File: src/rtl/display_sync_fifo.sv
// Single-clock display-path FIFO: registered-read RAM, usedw counter, flags and sticky errors.
// Define DISPLAY_FIFO_SHOWAHEAD_EN for show-ahead mode (head word on q through a prefetch stage).
module display_sync_fifo #(
  parameter int DATA_BITS   = 41,
  parameter int ADDR_BITS   = 4,
  parameter int AFULL_LEVEL = 12
) (
  input  logic                 clk,
  input  logic                 reset_n,
  input  logic                 flush,
  input  logic [DATA_BITS-1:0] data,
  input  logic                 wrreq,
  input  logic                 rdreq,
  output logic [DATA_BITS-1:0] q,
  output logic                 q_valid,
  output logic [ADDR_BITS:0]   usedw,
  output logic                 empty,
  output logic                 full,
  output logic                 almost_full,
  output logic                 overflow,
  output logic                 underflow
);

  localparam int               DEPTH   = 1 << ADDR_BITS;
  localparam logic [ADDR_BITS:0] DEPTH_W = (ADDR_BITS+1)'(DEPTH);
  localparam logic [ADDR_BITS:0] AFULL_W = (ADDR_BITS+1)'(AFULL_LEVEL);
  localparam logic [ADDR_BITS:0] ONE_W   = (ADDR_BITS+1)'(1);
  localparam logic [ADDR_BITS-1:0] ONE_P = ADDR_BITS'(1);

  logic [DATA_BITS-1:0] mem [DEPTH];
  logic [ADDR_BITS-1:0] wr_ptr, rd_ptr;
  logic                 wr_acc, rd_acc;
  logic [ADDR_BITS:0]   usedw_nxt;

`ifdef DISPLAY_FIFO_SHOWAHEAD_EN
  // Words sit in RAM, then the RAM read register (s1), then q; usedw counts all three.
  logic [ADDR_BITS:0]   ram_cnt, ram_cnt_nxt;
  logic [DATA_BITS-1:0] s1_data;
  logic                 s1_valid, s1_load, q_load;
`endif

  always_comb begin
    wr_acc    = 1'b0;
    rd_acc    = 1'b0;
    usedw_nxt = usedw;
    if (reset_n && !flush) begin
`ifdef DISPLAY_FIFO_SHOWAHEAD_EN
      rd_acc = rdreq && q_valid;
`else
      rd_acc = rdreq && !empty;
`endif
      wr_acc = wrreq && (!full || rd_acc);
    end
    case ({wr_acc, rd_acc})
      2'b10:   usedw_nxt = usedw + ONE_W;
      2'b01:   usedw_nxt = usedw - ONE_W;
      default: usedw_nxt = usedw;
    endcase
  end

`ifdef DISPLAY_FIFO_SHOWAHEAD_EN
  always_comb begin
    q_load      = s1_valid && (!q_valid || rd_acc);
    s1_load     = reset_n && !flush && (ram_cnt != '0) && (!s1_valid || q_load);
    ram_cnt_nxt = ram_cnt;
    case ({wr_acc, s1_load})
      2'b10:   ram_cnt_nxt = ram_cnt + ONE_W;
      2'b01:   ram_cnt_nxt = ram_cnt - ONE_W;
      default: ram_cnt_nxt = ram_cnt;
    endcase
  end
`endif

  // RAM write port kept free of reset so it maps onto block memory.
  always_ff @(posedge clk) begin
    if (wr_acc) mem[wr_ptr] <= data;
  end

  always_ff @(posedge clk) begin
    if (!reset_n) begin
      wr_ptr      <= '0;
      rd_ptr      <= '0;
      usedw       <= '0;
      empty       <= 1'b1;
      full        <= 1'b0;
      almost_full <= 1'b0;
      overflow    <= 1'b0;
      underflow   <= 1'b0;
      q           <= '0;
      q_valid     <= 1'b0;
`ifdef DISPLAY_FIFO_SHOWAHEAD_EN
      ram_cnt     <= '0;
      s1_data     <= '0;
      s1_valid    <= 1'b0;
`endif
    end else if (flush) begin
      // q deliberately keeps its last value across a flush.
      wr_ptr      <= '0;
      rd_ptr      <= '0;
      usedw       <= '0;
      empty       <= 1'b1;
      full        <= 1'b0;
      almost_full <= 1'b0;
      overflow    <= 1'b0;
      underflow   <= 1'b0;
      q_valid     <= 1'b0;
`ifdef DISPLAY_FIFO_SHOWAHEAD_EN
      ram_cnt     <= '0;
      s1_valid    <= 1'b0;
`endif
    end else begin
      if (wr_acc) wr_ptr <= wr_ptr + ONE_P;
      usedw       <= usedw_nxt;
      empty       <= (usedw_nxt == '0);
      full        <= (usedw_nxt == DEPTH_W);
      almost_full <= (usedw_nxt >= AFULL_W);
      if (wrreq && !wr_acc) overflow  <= 1'b1;
      if (rdreq && !rd_acc) underflow <= 1'b1;
`ifdef DISPLAY_FIFO_SHOWAHEAD_EN
      ram_cnt <= ram_cnt_nxt;
      if (s1_load) begin
        s1_data  <= mem[rd_ptr];
        rd_ptr   <= rd_ptr + ONE_P;
        s1_valid <= 1'b1;
      end else if (q_load) begin
        s1_valid <= 1'b0;
      end
      if (q_load) begin
        q       <= s1_data;
        q_valid <= 1'b1;
      end else if (rd_acc) begin
        q_valid <= 1'b0;
      end
`else
      // Read-before-write: a full-FIFO read+write at the same address sees the old word.
      if (rd_acc) begin
        q      <= mem[rd_ptr];
        rd_ptr <= rd_ptr + ONE_P;
      end
      q_valid <= rd_acc;
`endif
    end
  end

endmodule

File: config.mk
export PLATFORM = asap7
export DESIGN_NAME = display_sync_fifo
export DESIGN_NICKNAME = d
export VERILOG_FILES = /design/src/rtl/display_sync_fifo.sv
export SDC_FILE = /design/constraint.sdc
export NUM_CORES = 1
export LEC_CHECK = 0
export ABC_AREA = 1
export BUFFER_PORTS_ARGS = -buffer_cell BUFx2_ASAP7_75t_R
export CAP_MARGIN = 5
export CELL_PAD_IN_SITES_DETAIL_PLACEMENT = 1
export CELL_PAD_IN_SITES_GLOBAL_PLACEMENT = 1
export CORE_MARGIN = 1
export CORE_UTILIZATION = 45
export CORNER = TC
export DETAILED_ROUTE_END_ITERATION = 16
export PLACE_DENSITY_LB_ADDON = 0.1
export SLEW_MARGIN = 20
export SYNTH_ARGS = -nofsm -noshare
export SYNTH_HDL_FRONTEND = slang
export SYNTH_SLANG_ARGS = --single-unit
File: constraint.sdc
# times in ps, capacitances in fF
create_clock -name clk -period 515 [get_ports clk]
set_input_delay 77.25 -clock clk [delete_from_list [all_inputs] [get_ports clk]]
set_output_delay 77.25 -clock clk [all_outputs]
set_load 5 [all_outputs]
# Word-level counts from Yosys, hierarchy flattened
# Memories as Yosys holds them, arrays and structs flattened. A register that Yosys moved wholly into a read port is not among the register bits.
# Cells that the tools add are included.
[op_classes]
n_addsub = 4
n_lt_le_gt_ge = 1
n_eq_ne = 3
muxes = 5
n_bitwise = 2
reduce_logical = 15
[ops]
columns = ["cell", "count"]
rows = [
  ["5-bit case mux with 2 select lines", 1],
  ["4-bit by 1-bit adder with 4-bit output (second input constant)", 2],
  ["1-bit logical NOT", 6],
  ["5-bit by 1-bit adder with 5-bit output (second input constant)", 1],
  ["5-bit == test (second input constant)", 1],
  ["5-bit by 4-bit greater-or-equal comparator with 1-bit output (second input constant)", 1],
  ["1-bit logical AND", 5],
  ["5-bit logical NOT", 1],
  ["5-bit by 1-bit subtractor with 5-bit output (second input constant)", 1],
  ["1-bit two-way mux", 4],
  ["2-bit by 1-bit == test with 1-bit output (second input constant)", 1],
  ["2-bit == test (second input constant)", 1],
  ["1-bit inverter", 2],
  ["2-bit AND reduction", 1],
  ["2-bit OR reduction", 1],
  ["1-bit logical OR", 1],
]
[word_totals]
regBits = 19
ramBits = 656
input_bits = 46
out_inout_bits = 52
mem_count = 1
[mem_list]
columns = ["name", "depth", "width", "rd", "rd_ports_with_merged_regs", "wr", "line", "text"]
rows = [
  ["mem", 16, 41, 1, 1, 1, "30", "logic [DATA_BITS-1:0] mem [DEPTH];"],
]

# Depth between registers and ports, before layout
[logic_depth]
depth_word = 8
depth_mapped = 11
depth_no_buf = 11

# Least setup slack after synthesis
# No wires, ideal clock.
[synth_path]
path_kind = "input-to-reg"
startpoint = "input rdreq"
endpoint = "register full"
setup_ps = 7.3
t_arrival_ps = 331.6
t_required_ps = 507.7
setup_slack_ps = 176.1
cell_stages = 10
n_path_buf = 0
cell_sequence = "NAND2x1 NOR3x2 FAx1 INVx1 OA21x2 NOR2x1 AND3x1 NAND2x1 NAND2x1 NOR2x1"
[synth_between]
elab_chain_cells = 7
word_cells_on_any_way = 9
classes_between = "eq/ne: 3; mux: 3; reduce/logical: 3"
[synth_rtl]
columns = ["item", "line", "text"]
rows = [
  ["from (decl)", "13", "input logic rdreq,"],
  ["1-bit logical AND *", "50", "rd_acc = rdreq && !empty;"],
  ["1-bit logical OR", "52", "wr_acc = wrreq && (!full || rd_acc);"],
  ["1-bit logical AND", "52", ""],
  ["1-bit two-way mux", "46", "if (reset_n && !flush) begin"],
  ["2-bit by 1-bit == test with 1-bit output or 2-bit == test (tied branches)", "54", "case ({wr_acc, rd_acc})"],
  ["5-bit case mux with 2 select lines *", "54", ""],
  ["5-bit == test *", "115", "full <= (usedw_nxt == DEPTH_W);"],
  ["to (signal assigned)", "115", ""],
  ["to (decl)", "18", "output logic full,"],
]
# Every way passes the cells marked *; elsewhere a longest branch is shown, timed or not.
# A chain may end at the register's enable or synchronous reset.

# Worst setup path after layout
[layout_path]
startpoint = "register empty"
endpoint = "memory mem[14][13]"
[layout_between]
elab_chain_cells = 7
[layout_rtl]
columns = ["item", "line", "text"]
rows = [
  ["from (decl)", "17", "output logic empty,"],
  ["from (signal assigned)", "114", "empty <= (usedw_nxt == '0);"],
  ["1-bit logical NOT", "50", ""],
  ["1-bit logical AND", "50", ""],
  ["1-bit logical OR", "52", ""],
  ["1-bit logical AND", "52", ""],
  ["1-bit two-way mux", "46", ""],
  ["1-bit two-way mux", "76", "if (wr_acc) mem[wr_ptr] <= data;"],
  ["1-bit two-way mux (implied by the code)", "76", ""],
  ["to (decl)", "30", ""],
]
# No other way between the ends.

==> flow_summary_export.csv <==
group,metric,value,unit
outcome,status,"completed",
cts,clk_latency,101,ps
layout,final_nets,3584,
yosys,synth_comb_area_leader,"compound AO/OA/AOI/OAI gates",
yosys,yosysWarnings,1,
critical_path,reg2reg_to,"mem[14][13]",
layout,layout-drive-gt1-share,15.4,%
routing,viasPerCell,8.52,
cts,clk_pin_slew,17,ps
grt,grt_pass1_wl,18400,µm
routing,drcViolationCount,0,
timing,finalSetupTns,0,ps
critical_path,reg2reg_from,"empty",
yosys,ys_ff_latch,716,
yosys,syn_area_per_cell,0.128,µm²
cts,cts_tree,"built",
cts,cts_resized,0,
cts,root_buffer,"BUFx8",
timing,setup_violations,0,
cts,cts_hold_buf,0,
floorplan,core_area,0.00104,mm²
critical_path,path_max_fanout,47,
timing,worst_pin_slew,221,ps
cts,h-tree-depth,2,
critical_path,reg2regPathDepth,8,
floorplan,start_util,45.3,%
placed_design,dpl_worst_slack,59.1,ps
timing,finalClockSkew,11.3,ps
timing,rsz0062_at_grt,"no",
power,ir_worst_vdd,4710,µV
power,power.density,7060,mW/mm²
floorplan,pin_count,98,
critical_path,cp-end-kind,"register",
layout,area_growth,3.92,%
critical_path,endpoint,"mem[14][13]",
critical_path,worstPathRequired,603,ps
yosys,synth-adder-area-share,0.0435,%
layout,nFillCells,6434,
floorplan,design.die.area,0.00118,mm²
routing,routed_wl,12500,µm
cts,cts_sinks,716,
floorplan,die_x,34.3,µm
routing,routed-via-count,32900,
yosys,synth_compound_area_share,30.0,%
cts,postCtsSetupBuffers,0,
placed_design,hpwl,7170,µm
critical_path,setup.worst_path.start,"empty",
routing,top_layer,"M5",
grt,grt_max_degree,114,
critical_path,start_kind,"register",
grt,grt_pass1_vias,30800,
routing,dr_wl_m3,6250,µm
routing,routedWlPerCell,3.24,µm
timing,fin_hold_ws,15.1,ps
timing,report.final.slew_viol_count,0,
timing,slew_headroom,31.0,%
timing,worst_slack,98.6,ps
critical_path,crit_type,"register to register",
floorplan,die_h,34.3,µm
layout,fin_area,488,µm²
routing,antenna_left,0,
run,max_cap_viol_count,0,
yosys,synth_cell_type_count,30,
yosys,syn_area,469,µm²
timing,min_period,416,ps
cts,cts.path.max_buffers,3,
routing,wl_m2,5120,µm
timing,finalHoldViolCount,0,
yosys,netlist_instances,3654,
grt,overflow,0,
routing,drt_first_pass_iters,4,
critical_path,arrival,505,ps
routing,wl_m4,867,µm
cts,cts_buffers,41,
timing,fmax,2400,MHz
placed_design,place_congestion,0.552,
floorplan,num_rows,119,
placed_design,numPortBuffers,97,
power,p_leak,482,nW
placed_design,placed_area,470,µm²
routing,drtIter0Drc,681,
critical_path,r2r_slack,99,ps
yosys,synthesis.nets,3701,
timing,fin_crit_sh,80.8,%
layout,n_antenna_cell,0,
yosys,synthSimpleGateAreaFrac,16.4,%
yosys,synth_xor_area_share,0.174,%
yosys,seq_area_frac_synth,44.5,%
grt,grt.total_usage,12.4,%
hold_path,hold_class,"input port to register",
[layer usage]
| layer | track usage (%) | up-vias |
|---|---|---|
| M2 | 29.8 | 19100 |
| M7 | 0 | - |
| M3 | 26.6 | 1569 |
| M6 | 0 | 0 |
| M1 | - | 12100 |
| M5 | 2.14 | 0 |
| M4 | 1.57 | 202 |
[synth_stat cells (all sizes together)]
| cell | number | share of area, % |
|---|---|---|
| FA | 1 | 0.043 |
| AND2 | 15 | 0.28 |
| NOR2 | 344 | 6.4 |
| INV | 366 | 3.4 |
| OR2 | 1 | 0.019 |
| AOI22 | 23 | 0.71 |
| XOR2 | 5 | 0.17 |
| NOR3 | 1 | 0.062 |
| AO21 | 840 | 16 |
| AOI221 | 93 | 4.0 |
| OAI21 | 3 | 0.075 |
| BUF | 338 | 5.4 |
| AO221 | 46 | 1.4 |
| AND4 | 2 | 0.043 |
| DFFHQN | 716 | 44 |
| OA21 | 218 | 4.7 |
| AOI21 | 96 | 2.4 |
| NAND3 | 3 | 0.10 |
| OR3 | 62 | 1.2 |
| AND3 | 238 | 4.4 |
| AO31 | 2 | 0.099 |
| NAND2 | 205 | 3.9 |
| OA211 | 36 | 0.89 |
[per-stage QoR]
step,instances,power [W],utilization [%]
2_1_floorplan,3654,0.00213,-
3_3_place_gp,3792,0.00217,45.3
3_5_place_dp,3792,0.00217,45.3
4_1_cts,3865,0.00346,47.1
5_1_grt,3865,0.00351,47.1
6_report,3865,0.00344,47.1
[cell type report]
class	instances	area, µm²	area share, %
Sequential cell	716	209	42.8
Clock inverter	7	0.583	0.120
Inverter	366	16.3	3.34
Clock buffer	66	17.7	3.63
Timing Repair Buffer	178	16.7	3.42
Multi-Input combinational cell	2234	219	44.9
Tap cell	298	8.69	1.78
[cell families (layout without fill, tap and decap cells)]
group	Yosys count	after routing
fa+ha+maj	1	1
flops	716	716
compound gates	1357	1357
simple gates	871	871
buf+inv	704	617
xor+xnor	5	5
[cell usage in the layout (no fill, tap or decap), types with 3 or more instances in the layout]
cell,netlist,layout
AO21x1,840,840
BUFx3,59,47
INVx3,1,9
DFFHQNx1,716,712
BUFx8,0,5
BUFx2,278,103
XOR2x2,4,4
AND2x2,15,15
BUFx16f,0,38
AOI22x1,23,23
OAI21x1,3,3
BUFx10,0,11
BUFx24,0,6
NAND2x2,4,4
NOR2x1,342,342
OA211x2,36,36
DFFHQNx3,0,3
NAND2x1,201,201
INVx2,2,5
OR3x1,62,62
AO221x1,46,46
BUFx6f,1,29
BUFx4f,0,5
NAND3x1,3,3
AND3x1,238,238
AOI221x1,93,93
INVx1,363,356
AOI21x1,96,96
OA21x2,218,218
[power by group]
part | internal (W) | switching [W]
logic | 0.000144 | 0.000138
clock network | 0.000727 | 0.000598
registers | 0.00178 | 0.0000579
total | 0.00265 | 0.000794
[worst max-delay path: stages, from the launching register on]
cell and delay [ps]:
DFFHQNx1 62, AND2x2 31, NOR2x1 22, NOR2x2 33, AND3x1 59, BUFx3 78, NAND2x1 26, BUFx3 47
AO21x1 31
[state kept, by name (all words and copies together), names as in the netlist]
signal,count
almost_full,1
empty,1
full,1
mem,656
overflow,1
q,41
q_valid,1
rd_ptr,4
underflow,1
usedw,5
wr_ptr,4
[worst min path at each step]
stage	from	endpoint	slack, ps	cells after the start
final	reset_n	almost_full	15	3
after global routing	rdreq	underflow	9	3
after CTS	rdreq	underflow	7	3
after detailed placement	mem[8][35]	mem[8][35]	65	2
after global placement	mem[14][27]	mem[14][27]	64	2
after floorplan	mem[10][14]	mem[10][14]	63	2
No activity file was read; power rests on OpenSTA's default activity.
